This run uses the IHP SG13G2 PDK with a modified .lib file. The gates' delay, capacitance and power values were changed, so the results differ from those of the original IHP SG13G2. The other PDK files (.lef, .gds, wire RC) are unchanged.

==> config.mk <==
export PLATFORM = ihp-sg13g2
export DESIGN_NAME = demux1to4_buf
export DESIGN_NICKNAME = d
export VERILOG_FILES = /design/src/rtl/demux1to4_buf.sv
export SDC_FILE = /design/constraint.sdc
export NUM_CORES = 1
export LEC_CHECK = 0
export BUFFER_PORTS_ARGS = -buffer_cell sg13g2_buf_4
export CAP_MARGIN = 40
export CORE_MARGIN = 30
export CORE_UTILIZATION = 55
export CTS_CLUSTER_DIAMETER = 40
export DETAILED_ROUTE_END_ITERATION = 7
export LIB_FILES = /design/modified/sg13g2_stdcell_typ_1p20V_25C.lib
export PLACE_DENSITY = 0.9
export SKIP_CTS_REPAIR_TIMING = 1
export SLEW_MARGIN = 20
export SYNTH_ARGS = -nofsm -noshare
export SYNTH_HDL_FRONTEND = slang
export SYNTH_SLANG_ARGS = --single-unit
==> constraint.sdc <==
create_clock -name clk -period 1.78 [get_ports clk]
set_input_delay 0.356 -clock clk [delete_from_list [all_inputs] [get_ports clk]]
set_output_delay 0.356 -clock clk [all_outputs]
set_load 0.01 [all_outputs]
==> src/rtl/demux1to4_buf.sv <==
// Registered 1-to-4 valid/ready demultiplexer with a one-entry buffer per channel.
// Each channel drains independently; a stalled channel only blocks words addressed to it.
module demux1to4_buf #(
  parameter int WIDTH = 8
) (
  input  logic             clk,
  input  logic             rst,
  input  logic [WIDTH-1:0] in_data,
  input  logic             S0,
  input  logic             S1,
  input  logic             in_valid,
  output logic             in_ready,
  output logic [WIDTH-1:0] out_data0,
  output logic [WIDTH-1:0] out_data1,
  output logic [WIDTH-1:0] out_data2,
  output logic [WIDTH-1:0] out_data3,
  output logic [3:0]       out_valid,
  input  logic [3:0]       out_ready
);

  logic [1:0]       ch;
  logic             accept;
  logic [WIDTH-1:0] data_reg [4];
  logic [3:0]       valid_reg;

  assign ch = {S0, S1};

  // A full buffer can still take a word when its consumer empties it on the same edge.
  assign in_ready = ~rst & (~valid_reg[ch] | out_ready[ch]);
  assign accept   = in_valid & in_ready;

  genvar gi;
  generate
    for (gi = 0; gi < 4; gi++) begin : g_ch
      logic load;
      assign load = accept & (ch == 2'(gi));

      always_ff @(posedge clk) begin
        if (rst) begin
          data_reg[gi]  <= '0;
          valid_reg[gi] <= 1'b0;
        end else if (load) begin
          data_reg[gi]  <= in_data;
          valid_reg[gi] <= 1'b1;
        end else if (out_ready[gi]) begin
          valid_reg[gi] <= 1'b0;
        end
      end
    end
  endgenerate

  assign out_valid = valid_reg;
  assign out_data0 = data_reg[0];
  assign out_data1 = data_reg[1];
  assign out_data2 = data_reg[2];
  assign out_data3 = data_reg[3];

endmodule

==> ihp-sg13g2_excerpts/config.mk <==
# Some lines of ihp-sg13g2/config.mk
# A value set with ?= is a default, which the design's own settings replace.
export DONT_USE_CELLS += \
sg13g2_lgcp_1 \
sg13g2_sighold \
sg13g2_slgcp_1 \
sg13g2_dfrbp_2
export CORE_MARGIN ?= 17.5
export PLACE_DENSITY ?= 0.65
export MIN_ROUTING_LAYER    ?= Metal2
export MAX_ROUTING_LAYER    ?= Metal5
==> ihp-sg13g2_excerpts/tech.lef <==
# Some lines of ihp-sg13g2/lef/sg13g2_tech.lef
LAYER Metal2
  TYPE ROUTING ;
  DIRECTION VERTICAL ;
  PITCH 0.48 ;
  WIDTH 0.20 ;
END Metal2
LAYER Metal3
  TYPE ROUTING ;
  DIRECTION HORIZONTAL ;
  PITCH 0.42 ;
  WIDTH 0.20 ;
END Metal3
LAYER Metal4
  TYPE ROUTING ;
  DIRECTION VERTICAL ;
  PITCH 0.48 ;
  WIDTH 0.20 ;
END Metal4
LAYER Metal5
  TYPE ROUTING ;
  DIRECTION HORIZONTAL ;
  PITCH 0.42 ;
  WIDTH 0.20 ;
END Metal5
# Some lines of ihp-sg13g2/lef/sg13g2_stdcell.lef
SITE CoreSite
  CLASS CORE ;
  SIZE 0.48 BY 3.78 ;
END CoreSite
==> ihp-sg13g2_excerpts/setRC.tcl <==
# Some lines of ihp-sg13g2/setRC.tcl
# Resistance in kohm and capacitance in pF, per um of wire. Final timing uses extracted values instead.
set_layer_rc -layer Metal2 -resistance 2.53519E-03 -capacitance 1.69121E-04
set_layer_rc -layer Metal3 -resistance 1.54329E-03 -capacitance 1.82832E-04
set_layer_rc -layer Metal4 -resistance 6.31424E-04 -capacitance 1.66454E-04
set_layer_rc -layer Metal5 -resistance 6.84051E-04 -capacitance 8.57431E-05
set_wire_rc -signal -resistance 2.07259E-03 -capacitance 1.73072E-04
set_wire_rc -clock -resistance 2.48603E-03 -capacitance 1.44812E-04
==> ihp-sg13g2_excerpts/modified/cells.lib <==
/* modified .lib (not the original values) */
/* Excerpt of the modified library that the flow read. It holds, for a selection of cell families,
   the type with the most instances after synthesis (run 1). Some cells of the worst setup path
   after synthesis (run 1) are included. Some of that path's arcs have their delay table, with only
   the index points near the path's slews and loads. Where several tables fit an arc's edges, the
   slowest sets its delay; tables that set no delay on this path are left out. The other tables are
   samples, cut to their first index points. Other cells, attributes and tables are omitted. */
/* /design/modified/sg13g2_stdcell_typ_1p20V_25C.lib (modified) */
library (sg13g2_stdcell_typ_1p20V_25C) {
  delay_model : table_lookup;
  capacitive_load_unit (1,pf);
  leakage_power_unit : "1pW";
  time_unit : "1ns";
  voltage_unit : "1V";
  nom_voltage : 1.2;
  power_lut_template (POWER_7x7ds1) {
    variable_1 : input_transition_time;
    variable_2 : total_output_net_capacitance;
  }
  lu_table_template (TIMING_DELAY_7x7ds1) {
    variable_1 : input_net_transition;
    variable_2 : total_output_net_capacitance;
  }
  power_lut_template (passive_POWER_7x1ds1) {
    variable_1 : input_transition_time;
  }
  cell (sg13g2_a21oi_1) {
    area : 9.072;
    cell_leakage_power : 146.531;
    pin (Y) {
      direction : "output";
      function : "!((A1*A2)+B1)";
      timing () {
        related_pin : "A1";
        timing_sense : negative_unate;
        timing_type : combinational;
        cell_rise (TIMING_DELAY_7x7ds1) {
          index_1 ("0.0186, 0.0966");
          index_2 ("0.001, 0.0234");
          values ( \
            "0.0544158, 0.207295", \
            "0.0842714, 0.244948" \
          );
        }
      }
    }
    pin (A1) {
      direction : "input";
      capacitance : 0.00388796;
    }
    pin (A2) {
      direction : "input";
      capacitance : 0.00393384;
    }
    pin (B1) {
      direction : "input";
      capacitance : 0.00371299;
    }
  }
  cell (sg13g2_and4_1) {
    area : 14.5152;
    cell_leakage_power : 250.65;
    pin (X) {
      direction : "output";
      function : "(A*B*C*D)";
      timing () {
        related_pin : "D";
        timing_sense : positive_unate;
        timing_type : combinational;
        cell_rise (TIMING_DELAY_7x7ds1) {
          index_1 ("0.0186, 0.0966");
          index_2 ("0.001, 0.0234, 0.039");
          values ( \
            "0.191347, 0.304846, 0.367218", \
            "0.229638, 0.343662, 0.40586" \
          );
        }
      }
    }
    pin (A) {
      direction : "input";
      capacitance : 0.00296221;
    }
    pin (B) {
      direction : "input";
      capacitance : 0.00311974;
    }
    pin (C) {
      direction : "input";
      capacitance : 0.00311399;
    }
    pin (D) {
      direction : "input";
      capacitance : 0.00312394;
    }
  }
  cell (sg13g2_buf_1) {
    area : 7.2576;
    cell_leakage_power : 126.865;
    pin (X) {
      direction : "output";
      function : "A";
    }
    pin (A) {
      direction : "input";
      capacitance : 0.00278397;
    }
  }
  cell (sg13g2_buf_8) {
    area : 23.5872;
    pin (X) {
      direction : "output";
      function : "A";
      timing () {
        related_pin : "A";
        timing_sense : positive_unate;
        timing_type : combinational;
        cell_rise (TIMING_DELAY_7x7ds1) {
          index_1 ("0.0186, 0.0966");
          index_2 ("0.001, 0.1872");
          values ( \
            "0.0519595, 0.119701", \
            "0.087121, 0.155956" \
          );
        }
      }
    }
    pin (A) {
      direction : "input";
      capacitance : 0.0105359;
    }
  }
  cell (sg13g2_dfrbpq_1) {
    area : 48.9888;
    cell_leakage_power : 541.147;
    pin (Q) {
      direction : "output";
      function : "IQ";
      timing () {
        related_pin : "CLK";
        timing_sense : non_unate;
        timing_type : rising_edge;
        cell_rise (TIMING_DELAY_7x7ds1) {
          index_1 ("0.0186, 0.0966");
          index_2 ("0.001, 0.0234, 0.039");
          values ( \
            "0.196953, 0.279161, 0.333739", \
            "0.244293, 0.327225, 0.381949" \
          );
        }
      }
    }
    pin (CLK) {
      direction : "input";
      capacitance : 0.00285277;
      internal_power () {
        rise_power (passive_POWER_7x1ds1) {
          index_1 ("0.0186, 0.0966, 0.174");
          values ( \
            "0.0082851, 0.00799537, 0.00801517" \
          );
        }
      }
    }
    pin (D) {
      direction : "input";
      capacitance : 0.00146221;
    }
    pin (RESET_B) {
      direction : "input";
      capacitance : 0.00523926;
    }
    ff (IQ,IQN) {
      clear : "RESET_B'";
      clocked_on : "CLK";
      next_state : "D";
    }
  }
  cell (sg13g2_mux2_1) {
    area : 18.144;
    cell_leakage_power : 386.752;
    pin (X) {
      direction : "output";
      function : "(!S*A0)+(S*A1)";
      timing () {
        related_pin : "S";
        timing_sense : negative_unate;
        timing_type : combinational;
        when : "(A0 * !A1)";
        cell_fall (TIMING_DELAY_7x7ds1) {
          index_1 ("0.0186, 0.0966");
          index_2 ("0.001, 0.0234");
          values ( \
            "0.156626, 0.231293", \
            "0.194351, 0.268937" \
          );
        }
      }
      internal_power () {
        related_pin : "S";
        rise_power (POWER_7x7ds1) {
          index_1 ("0.0186, 0.0966");
          index_2 ("0.001, 0.0234");
          values ( \
            "0.00707988, 0.00737675", \
            "0.00700864, 0.00729045" \
          );
        }
      }
    }
    pin (A0) {
      direction : "input";
      capacitance : 0.00367033;
    }
    pin (A1) {
      direction : "input";
      capacitance : 0.00380769;
    }
    pin (S) {
      direction : "input";
      capacitance : 0.00666641;
    }
  }
  cell (sg13g2_nand3b_1) {
    area : 12.7008;
    cell_leakage_power : 196.405;
    pin (Y) {
      direction : "output";
      function : "!(!A_N*B*C)";
      timing () {
        related_pin : "A_N";
        timing_sense : positive_unate;
        timing_type : combinational;
        cell_rise (TIMING_DELAY_7x7ds1) {
          index_1 ("0.0186, 0.0966, 0.174");
          index_2 ("0.001, 0.0234");
          values ( \
            "0.0543588, 0.118305", \
            "0.0874635, 0.152036", \
            "0.108487, 0.173497" \
          );
        }
      }
    }
    pin (A_N) {
      direction : "input";
      capacitance : 0.00215588;
    }
    pin (B) {
      direction : "input";
      capacitance : 0.0028839;
    }
    pin (C) {
      direction : "input";
      capacitance : 0.00290014;
    }
  }
  cell (sg13g2_nor2b_1) {
    area : 9.072;
    cell_leakage_power : 177.151;
    pin (Y) {
      direction : "output";
      function : "!(A+!B_N)";
      internal_power () {
        related_pin : "B_N";
        rise_power (POWER_7x7ds1) {
          index_1 ("0.0186, 0.0966");
          index_2 ("0.001, 0.0234, 0.039");
          values ( \
            "0.0033617, 0.00349056, 0.00348136", \
            "0.00328494, 0.00344988, 0.00352206" \
          );
        }
      }
    }
    pin (A) {
      direction : "input";
      capacitance : 0.00318659;
    }
    pin (B_N) {
      direction : "input";
      capacitance : 0.00246986;
    }
  }
  cell (sg13g2_nor2b_2) {
    area : 12.7008;
    pin (Y) {
      direction : "output";
      function : "!(A+!B_N)";
      timing () {
        related_pin : "B_N";
        timing_sense : positive_unate;
        timing_type : combinational;
        cell_rise (TIMING_DELAY_7x7ds1) {
          index_1 ("0.0186, 0.0966, 0.174");
          index_2 ("0.001, 0.0468");
          values ( \
            "0.0769862, 0.209702", \
            "0.114252, 0.247084", \
            "0.138993, 0.272603" \
          );
        }
      }
    }
    pin (A) {
      direction : "input";
      capacitance : 0.0061821;
    }
    pin (B_N) {
      direction : "input";
      capacitance : 0.00292171;
    }
  }
  cell (sg13g2_o21ai_1) {
    area : 9.072;
    cell_leakage_power : 145.636;
    pin (Y) {
      direction : "output";
      function : "!((A1+A2)*B1)";
      timing () {
        related_pin : "A1";
        timing_sense : negative_unate;
        timing_type : combinational;
        cell_rise (TIMING_DELAY_7x7ds1) {
          index_1 ("0.0186, 0.0966, 0.174");
          index_2 ("0.001, 0.0234, 0.039");
          values ( \
            "0.0929097, 0.310842, 0.460068", \
            "0.132534, 0.355884, 0.505504", \
            "0.158299, 0.394433, 0.544601" \
          );
        }
      }
    }
    pin (A1) {
      direction : "input";
      capacitance : 0.00455159;
    }
    pin (A2) {
      direction : "input";
      capacitance : 0.00450981;
    }
    pin (B1) {
      direction : "input";
      capacitance : 0.004333;
    }
  }
  cell (sg13g2_tiehi) {
    area : 7.2576;
    cell_leakage_power : 71.4213;
    pin (L_HI) {
      direction : "output";
      function : "1";
    }
  }
}
The following results are with the modified .lib, not the original.
# == Word-level counts from Yosys, hierarchy flattened ==
# Memory sizes are Yosys's and may differ from the RTL's.
# Cells that the tools add are included.
# totals
out_inout_bits,37
wordCells,57
reg_bits,4
memories,1
ramBits,32
# classes
n_eq_ne,3
bitwise,13
magnitude_cmp,1
n_mux,30
reduce_logical,5
# memory_table
memory,depth,width,read_ports,rd_ports_with_merged_regs,wr,line_no,text
data_reg,4,8,4,0,4,23,logic [WIDTH-1:0] data_reg [4];
# op_table
cell,count
2-to-1 mux 8 bit,4
2-to-1 mux 1 bit,24
nonzero test 2 bit,4
bitwise AND 1 bit,6
OR 1 bit,5
binary-select mux 1 bit (select 2 bit),2
equality test 2 bit (second input constant),2
< comparator 2 x 3 -> 1 bit (second input constant),1
equality test 2 x 1 -> 1 bit (second input constant),1
logical NOT 2 bit,1
NOT 1 bit,2

# == Longest topological paths before layout ==
# Gate-level depths: netlist (run 1).
# depth
ltp_word,11
ltp_mapped,4
depth_no_buf,3

# == Worst setup path before layout (run 1) ==
# OpenSTA, ideal clock, no wires.
# synth_path
path_kind,input -> register
start,input port in_valid
end,memory data_reg[3][5]
stages,4
slack_ns,0.630
arrival_ns,0.995
cell_sequence,nor2b_2 and4_1 buf_8 mux2_1
# synth_rtl
element,line_no,text
from (decl),11,"input logic in_valid,"
to (decl),23,

# == Final worst setup path (run 1) ==
# layout_path
start,register valid_reg[2] (netlist: out_valid[2])
end,output port in_ready
# layout_between
elab_chain_cells,5
# layout_rtl
element,line_no,text
from (decl),24,logic [3:0] valid_reg;
"from (signal, indexed assignment)",41,valid_reg[gi] <= 1'b0;
"from (signal, indexed assignment)",44,valid_reg[gi] <= 1'b1;
"from (signal, indexed assignment)",46,valid_reg[gi] <= 1'b0;
binary-select mux 1 bit (select 2 bit),29,assign in_ready = ~rst & (~valid_reg[ch] | out_ready[ch]);
2-to-1 mux 1 bit (implied by the code),29,
NOT 1 bit,29,
OR 1 bit,29,
bitwise AND 1 bit,29,
to (decl),12,"output logic in_ready,"
# Every way passes these cells. The select of a mux whose other input is x is not followed.

# == Use of the excerpt's cells after synthesis (run 1) ==
# synth_cells_by_type
cell,count,area_um2
dfrbpq_1,36,1763.6
nor2b_1,36,326.6
mux2_1,32,580.6
a21oi_1,4,36.3
buf_1,4,29.0
nand3b_1,3,38.1
buf_8,1,23.6
and4_1,1,14.5
nor2b_2,1,12.7
o21ai_1,1,9.1
tiehi,1,7.3
other types (7),13,119.8
all cells,133,2961.1

# == Slew, load and delay along the worst setup path after synthesis (run 1) ==
# OpenSTA, ideal clock, no wires.
# synth_launch
path_kind,input -> register
port_arrival_ns,0.3560
# synth_arcs
cell,pins,edge_in_out,input_slew_ns,output_load_pF,cell_delay_ns
nor2b_2,B_N to Y,rise to rise,0.0000,0.0122,0.1006
and4_1,D to X,rise to rise,0.0670,0.0107,0.2644
buf_8,A to X,rise to rise,0.0935,0.0538,0.1052
mux2_1,S to X,rise to fall,0.0398,0.0015,0.1684
# synth_path_end
arrival_ns,0.9947
required_ns,1.6247
slack_ns,0.6301

The following results are with the modified .lib, not the original.
==> flow_summary.toml, run 1 <==
[clock_network]
cts_made_buffers = 9
h-tree-depth = 3
clock_sinks = 36
cts_tree = "built"
clk_latency_ns = 0.21
root_buffer = "buf_4"
path_clk_slew_ns = 0.04
clock_path_buffers = 2

[finish]
fillers = 199
n_antenna_cell = 0
largest_reg_flops = 32
drive_above_1_share_pct = 29.36
areaGrowthSynthToFinish_pct = 39.83
finalNetCount = 250

[critical_path]
critPathKind = "reg2out"
start_kind = "flip-flop"
cp.arrival_ns = 1.00
worst-r2r-setup-slack_ns = 0.55
r2r-end = "data_reg[3][2]"
worstPathRequired_ns = 1.42
path_max_fanout = 3
regToRegStartpoint = "out_valid[3]"
worstSetupEndpointType = "primary output"
reg2reg_depth = 3

[route]
routed_wl_um = 6635
wirelength_metal2_um = 4070
remaining_drc_errors = 0
firstDrtPassIters = 4
wl_per_cell_um = 28.23
via_per_inst = 5.243
drt_iter0_drc = 43
wl_metal4_um = 100
wl_metal3_um = 2463
top_layer = "Metal4"
ant_nets = 0
route.vias.total = 1232

[synthesis]
netlist_area_um2 = 2961
synthDominantCellAreaShare_pct = 59.56
yosysTopAreaCell = "dfrbpq_1"
ys_seq_area_share_pct = 59.56
synthTopCellsByCount = "dfrbpq_1, nor2b_1, mux2_1, a21oi_1, buf_1"
ys_ff_latch = 36
synth_area_leaders = "dfrbpq_1, mux2_1, nor2b_1, nand3b_1, a21oi_1"
synthCells = 133
synth_flop_cell = "dfrbpq_1"
yosys_warnings = 1
synth_cell_types = 18
synth.avg_cell_area_um2 = 22.26

[hold_path]
min_to = "out_valid[2]"
hp-class = "in2reg"
hold_path.startpoint = "in_valid"
holdPathStages = 3

[power_and_ir_drop]
totalPowerFinal_uw = 1382
vdd_ir_drop_max_v = 0.002127
p_leak_uw = 0.1258
power_density_nw_per_um2 = 333.7

[timing]
hold_viol_final = 0
final.setup_skew_ns = 0.002953
setup_viol = 0
fin_setup_tns_ns = 0
worstMarginPinSlew_ns = 0.3866
finalMaxSlewViolations = 0
fmax_mhz = 738.9
drv_fanout = 0
rsz0062_at_grt = "false"
relSlewSlack_pct = 84.58
finalCritPeriodShare_pct = 76.03
layout_setup_ws_ns = 0.4266
min_period_ns = 1.353

[global_route]
antenna_found_initial = 0
grt_max_degree = 9
grt_use_total_pct = 5.321
gr-total-overflow = 0
grt_pass1_vias = 1325
grt_pass1_wl_um = 9914

[floorplanning]
die_x_um = 133.4
core_um2 = 5240
start_util_pct = 56.51
design.die.area_um2 = 17790
num_tap_cells = 0
io_pins = 54
die_y_um = 133.4
std_cell_rows = 19

[placed_design]
portBuffers = 53
dpl.hpwl_um = 5340
place.gp.congestion = 0.5258
dp_slack_ns = 0.2753

[status]
status = "finished clean"

[flow_run]
drv_cap = 0
==> worst max path at each step <==
stage | start | end | slack [ns]
2_1_floorplan | in_valid | data_reg[3][5] | 0.63
3_3_place_gp | in_valid | data_reg[3][1] | 0.31
3_5_place_dp | in_valid | data_reg[3][2] | 0.28
4_1_cts | out_valid[2] | in_ready | 0.41
5_1_grt | out_valid[2] | in_ready | 0.32
6_report | out_valid[2] | in_ready | 0.43
==> cells by family (layout without fill, tap and decap cells) <==
family                 count (synthesis)  after routing  synth area share, %
DFF                                   36             36                59.56
muxes                                 32             32                19.61
other                                  1             36               0.2451
and+or+nand+nor                       49             49                15.44
AOI/OAI and AO/OA                      7              7                2.451
buffers and inverters                  8             75                2.696
==> critical path: stages (launching register included) <==
cell      delay [ns]
dfrbpq_1        0.23
nand2b_1        0.08
o21ai_1         0.11
a221oi_1        0.22
buf_4           0.14
==> per-layer routing <==
metal   GRT usage, %  vias up
Metal1             -      644
Metal2         15.15      563
Metal3         7.072       25
Metal4             0        0
Metal5             0        -
==> cell type report <==
| class | instances | area (um2) | share of cell area, % |
|---|---|---|---|
| clock buffers | 13 | 166.9 | 4.032 |
| multi-input cells | 88 | 1110 | 26.82 |
| flip-flops and latches | 36 | 1764 | 42.59 |
| tie cells | 36 | 261.3 | 6.310 |
| repair buffers | 62 | 838.3 | 20.25 |
==> power by group <==
part           internal [uW]  switching, uW  total, uW
registers                847           11.3        858
clock network            198            197        395
logic                   65.1           63.4        129
total                   1110            272       1380
==> cell usage in the layout (no fill, tap or decap), drive strengths merged, types with 2 or more instances in the layout <==
cell type | netlist | final
buf | 8 | 75
nor2b | 37 | 37
dfrbpq | 36 | 36
tiehi | 1 | 36
mux2 | 32 | 32
a21oi | 4 | 4
nand3b | 3 | 3
nor2 | 3 | 3
nand2b | 2 | 2
nand3 | 2 | 2
==> through the flow <==
step	util, %	cells	cell area, um2	hold slack (ns)
4_1_cts	79.02	235	4140	0.3466
2_1_floorplan	-	168	3215	0.4038
3_3_place_gp	75.83	222	3974	0.4173
5_1_grt	79.02	235	4140	0.3440
3_5_place_dp	75.83	222	3974	0.4279
6_report	79.02	235	4140	0.3614
Note: power is estimated with default switching activity, not from simulation.
==> run 2, diff against run 1 <==
Settings changed: CORE_UTILIZATION 55 to 46, PLACE_DENSITY 0.9 to 0.8.
Clock period 1.78 ns to 1.1 ns, I/O delays scaled along.
The following results are with the modified .lib, not the original.
==> flow_summary.toml, run 2 (same netlist as run 1, synthesis figures left out) <==
[timing]
relSlewSlack_pct = 93.06
worstMarginPinSlew_ns = 0.1740
hold_viol_final = 0
fmax_mhz = 840.2
min_period_ns = 1.190
finalMaxSlewViolations = 0
drv_fanout = 0
finalCritPeriodShare_pct = 108.2
rsz0062_at_grt = "true"
fin_setup_tns_ns = -0.09020
layout_setup_ws_ns = -0.09020
final.setup_skew_ns = 0.002911
whs_ns = 0.2288
setup_viol = 1

[clock_network]
cts_tree = "built"
clock_path_buffers = 2
clock_sinks = 36
h-tree-depth = 3
path_clk_slew_ns = 0.04
root_buffer = "buf_4"
cts_made_buffers = 9
clk_latency_ns = 0.21

[critical_path]
worstSetupEndpointType = "primary output"
worst-r2r-setup-slack_ns = 0.06
cp_slowest_cell = "dfrbpq_2"
critPathKind = "reg2out"
worstPathRequired_ns = 0.88
reg2reg_depth = 4
regToRegStartpoint = "out_valid[3]"
r2r-end = "data_reg[3][0]"
cp.buffers_inverters = 1
start_kind = "flip-flop"
cp.arrival_ns = 0.97
cpPeakStageDelay_ns = 0.23
path_max_fanout = 2
crit_chain = "nand2b_1, o21ai_1, a221oi_1, buf_4"
crit_family = "compound AO/OA/AOI/OAI gates"

[finish]
largest_reg_flops = 32
fin_cells = 241
n_antenna_cell = 0
drive_above_1_share_pct = 30.71
final_common_cell = "buf_4"
finalNetCount = 256
multi_input_area_um2 = 1114
regArea_um2 = 1767
areaGrowthSynthToFinish_pct = 42.34
fillers = 298
final_cell_mix = "buf_4, tiehi, nor2b_1"

[route]
wl_per_cell_um = 28.20
firstDrtPassIters = 4
wl_metal3_um = 2631
remaining_drc_errors = 0
route.vias.total = 1244
drt_iter0_drc = 69
wl_metal4_um = 381
wirelength_metal2_um = 3782
via_per_inst = 5.162
routed_wl_um = 6795
ant_nets = 0

[status]
status = "finished with violations"
violations = "negative setup slack"

[global_route]
grt_use_total_pct = 4.904
gr-total-overflow = 0
grt_pass1_vias = 1370
antenna_found_initial = 0
grt_pass1_wl_um = 10200
grt_max_degree = 9

[power_and_ir_drop]
vdd_ir_drop_max_v = 0.007021
p_leak_uw = 0.1998
power_density_nw_per_um2 = 532.4

[floorplanning]
die_x_um = 140.2
start_util_pct = 46.82
std_cell_rows = 21
core_um2 = 6325
design.die.area_um2 = 19660
num_tap_cells = 0
die_y_um = 140.2
io_pins = 54

[hold_path]
min_to = "out_valid[3]"
holdPathStages = 3
hold_path.startpoint = "S0"
hp-class = "in2reg"

[placed_design]
dp_cells = 227
dpl.hpwl_um = 5508
place.gp.congestion = 0.5296
portBuffers = 53

[flow_run]
drv_cap = 0
[run 2: cell count changes in the layout (fill, tap and decap cells not counted)]
| cell | before | now |
|---|---|---|
| buf_1 | 7 | 11 |
| buf_4 | 62 | 63 |
| buf_8 | 0 | 1 |
| dfrbpq_1 | 36 | 34 |
| dfrbpq_2 | 0 | 2 |
| nor2b_1 | 36 | 35 |
| nor2b_2 | 1 | 2 |
[run 2: worst max path at each step]
stage	end	start	slack (ns)	cells after the start
after floorplan	data_reg[3][5]	in_valid	0.09	4
after global placement	data_reg[2][4]	in_valid	0.008	6
after detailed placement	data_reg[3][3]	in_valid	-0.02	5
after CTS	in_ready	out_valid[2]	-0.12	4
after global routing	in_ready	out_valid[2]	-0.17	4
final	in_ready	out_valid[2]	-0.09	4
[run 2: metrics by stage]
step / total power [uW] / cell area (um2) / worst slack [ns] / util [%]
global placement: 1607 / 4033 / 0.007690 / 63.77
floorplan: 1491 / 3215 / 0.08606 / -
global route: 2330 / 4215 / -0.1733 / 66.64
finish: 2244 / 4215 / -0.09020 / 66.64
CTS: 2263 / 4200 / -0.1173 / 66.41
detailed placement: 1615 / 4033 / -0.01577 / 63.77
[run 2: worst reg2reg max path, delay by kind of cell (launching register included)]
kind / cells / stage delay [ns]
simple gates: 2 / 0.36
flops: 1 / 0.24
buf+inv: 1 / 0.12
mux: 1 / 0.18
[run 2: area by class of cell]
cell class | count | share of cell area [%]
timing repair buffer | 68 | 21.48
clock buffer | 13 | 3.960
sequential | 36 | 41.93
tie | 36 | 6.199
multi-input combinational | 88 | 26.43
[run 2: metal layers]
layer / up-vias / GRT usage [%] / share of wire [%]
Metal4: 0 / 0.5355 / 5.6
Metal3: 32 / 7.166 / 39
Metal1: 655 / - / -
Metal5: - / 0 / 0
Metal2: 557 / 12.62 / 56
[run 2: power by group]
part / internal, uW / total, uW / switching [uW]
combinational: 109 / 213 / 104
clock: 321 / 643 / 321
sequential: 1370 / 1390 / 17.7
==> run 3, diff against run 2 <==
Settings changed: CELL_PAD_IN_SITES_DETAIL_PLACEMENT from default to 1, CELL_PAD_IN_SITES_GLOBAL_PLACEMENT from default to 1, CORE_UTILIZATION 46 to 38, MAX_ROUTING_LAYER from default to Metal4, PLACE_DENSITY 0.8 to 0.81.
The following results are with the modified .lib, not the original.
==> flow_summary.toml, run 3 (same netlist as run 1, synthesis figures left out) <==
[critical_path]
start_kind = "flip-flop"
worst-r2r-setup-slack_ns = 0.08
cp.arrival_ns = 1.00
cpPeakStageDelay_ns = 0.23
path_max_fanout = 2
r2r-end = "data_reg[3][6]"
worstPathRequired_ns = 0.88
reg2reg_depth = 4
cp_slowest_cell = "dfrbpq_2"
critPathKind = "reg2out"
regToRegStartpoint = "out_valid[3]"
critPathLaunch = "out_valid[2]"
crit_end = "in_ready"
crit_chain = "nand2b_1, o21ai_1, a221oi_1, buf_4"
worstSetupEndpointType = "primary output"

[route]
ant_nets = 0
wirelength_metal2_um = 4152
wl_metal4_um = 42
remaining_drc_errors = 0
wl_metal3_um = 2624
firstDrtPassIters = 4
drt_iter0_drc = 47
routed_wl_um = 6819
wl_per_cell_um = 27.83
route.vias.total = 1193
via_per_inst = 4.869

[finish]
final_common_cell = "buf_4"
drive_above_1_share_pct = 31.02
utilization_pct = 55.69
areaGrowthSynthToFinish_pct = 43.63
n_antenna_cell = 0
finalNetCount = 260
final_cell_mix = "buf_4, tiehi, nor2b_1, dfrbpq_1, mux2_1"
largest_reg_flops = 32

[status]
status = "finished with violations"
violations = "negative setup slack"

[power_and_ir_drop]
p_leak_uw = 0.2658
power_density_nw_per_um2 = 529.1
totalPowerFinal_uw = 2250
vdd_ir_drop_max_v = 0.004721

[floorplanning]
core_um2 = 7637
die_x_um = 148.3
die_y_um = 148.3
std_cell_rows = 23
start_util_pct = 38.77
design.die.area_um2 = 21990
io_pins = 54
num_tap_cells = 0

[global_route]
antenna_found_initial = 0
grt_max_degree = 9
grt_pass1_vias = 1361
gr-total-overflow = 0
grt_pass1_wl_um = 10200
grt_use_total_pct = 6.044

[timing]
drv_fanout = 0
rsz0062_at_grt = "true"
relSlewSlack_pct = 92.54
finalMaxSlewViolations = 0
layout_setup_ws_ns = -0.1209
hold_viol_final = 0
worstMarginPinSlew_ns = 0.1872
finalCritPeriodShare_pct = 111.0
fmax_mhz = 819.0
setup_viol = 1
min_period_ns = 1.221
final.setup_skew_ns = 0.002875

[placed_design]
portBuffers = 53
dpl.hpwl_um = 5580
place.gp.congestion = 0.6319
dp_slack_ns = -0.02695

[clock_network]
clock_sinks = 36
h-tree-depth = 3
path_clk_slew_ns = 0.04
cts_tree = "built"
clock_path_buffers = 2
root_buffer = "buf_4"
clk_latency_ns = 0.21
cts_made_buffers = 9

[hold_path]
hp-class = "in2reg"

[flow_run]
drv_cap = 0
## run 3: cell types whose count changed in the layout (fill, tap and decap cells not counted)
cell / delta
dfrbpq_1: +1
dfrbpq_2: -1
buf_1: +1
buf_4: +1
buf_2: +2
## run 3: cell type report
| cell class | count | area [um2] |
|---|---|---|
| Sequential cell | 36 | 1765 |
| Fill cell | 493 | 3384 |
| Timing Repair Buffer | 72 | 945.3 |
| Clock buffer | 13 | 166.9 |
| Tie cell | 36 | 261.3 |
| Multi-Input combinational cell | 88 | 1114 |
## run 3: worst min-delay path by stage
stage / from / end / slack (ns) / depth (start not counted)
6_report: S0 / out_valid[3] / 0.23 / 3
5_1_grt: in_data[2] / data_reg[0][2] / 0.21 / 2
4_1_cts: S0 / out_valid[3] / 0.22 / 3
3_5_place_dp: S0 / out_valid[3] / 0.45 / 3
3_3_place_gp: S0 / out_valid[3] / 0.44 / 3
2_1_floorplan: in_valid / out_valid[2] / 0.35 / 2
## run 3: worst max-delay path, delay by kind of cell, from the launching register on
kind	cells	cell delay (ns)
AOI/OAI and AO/OA	2	0.35
buffers and inverters	1	0.15
DFF	1	0.23
and+or+nand+nor	1	0.06
## run 3: report_power, final
| part | switching, uW | internal (uW) |
|---|---|---|
| Sequential | 17.2 | 1370 |
| Clock | 326 | 321 |
| Combinational | 104 | 112 |
| Total | 447 | 1800 |
## run 3: routing by layer
layer   global-route usage, %  up-vias  share of wire, %
Metal3                  6.080       10                38
Metal2                  12.04      515                61
Metal5                      -        -                 0
Metal1                      -      668                 -
Metal4                      0        0              0.62
## run 3: per-stage QoR
stage               instances   TNS, ns  cell area (um2)  hold slack (ns)
floorplan                 168         0             3215           0.3545
global placement          231  -0.03259             4073           0.4412
detailed placement        231   -0.1360             4073           0.4488
CTS                       244   -0.1408             4240           0.2195
global route              245   -0.2064             4253           0.2125
finish                    245   -0.1209             4253           0.2266
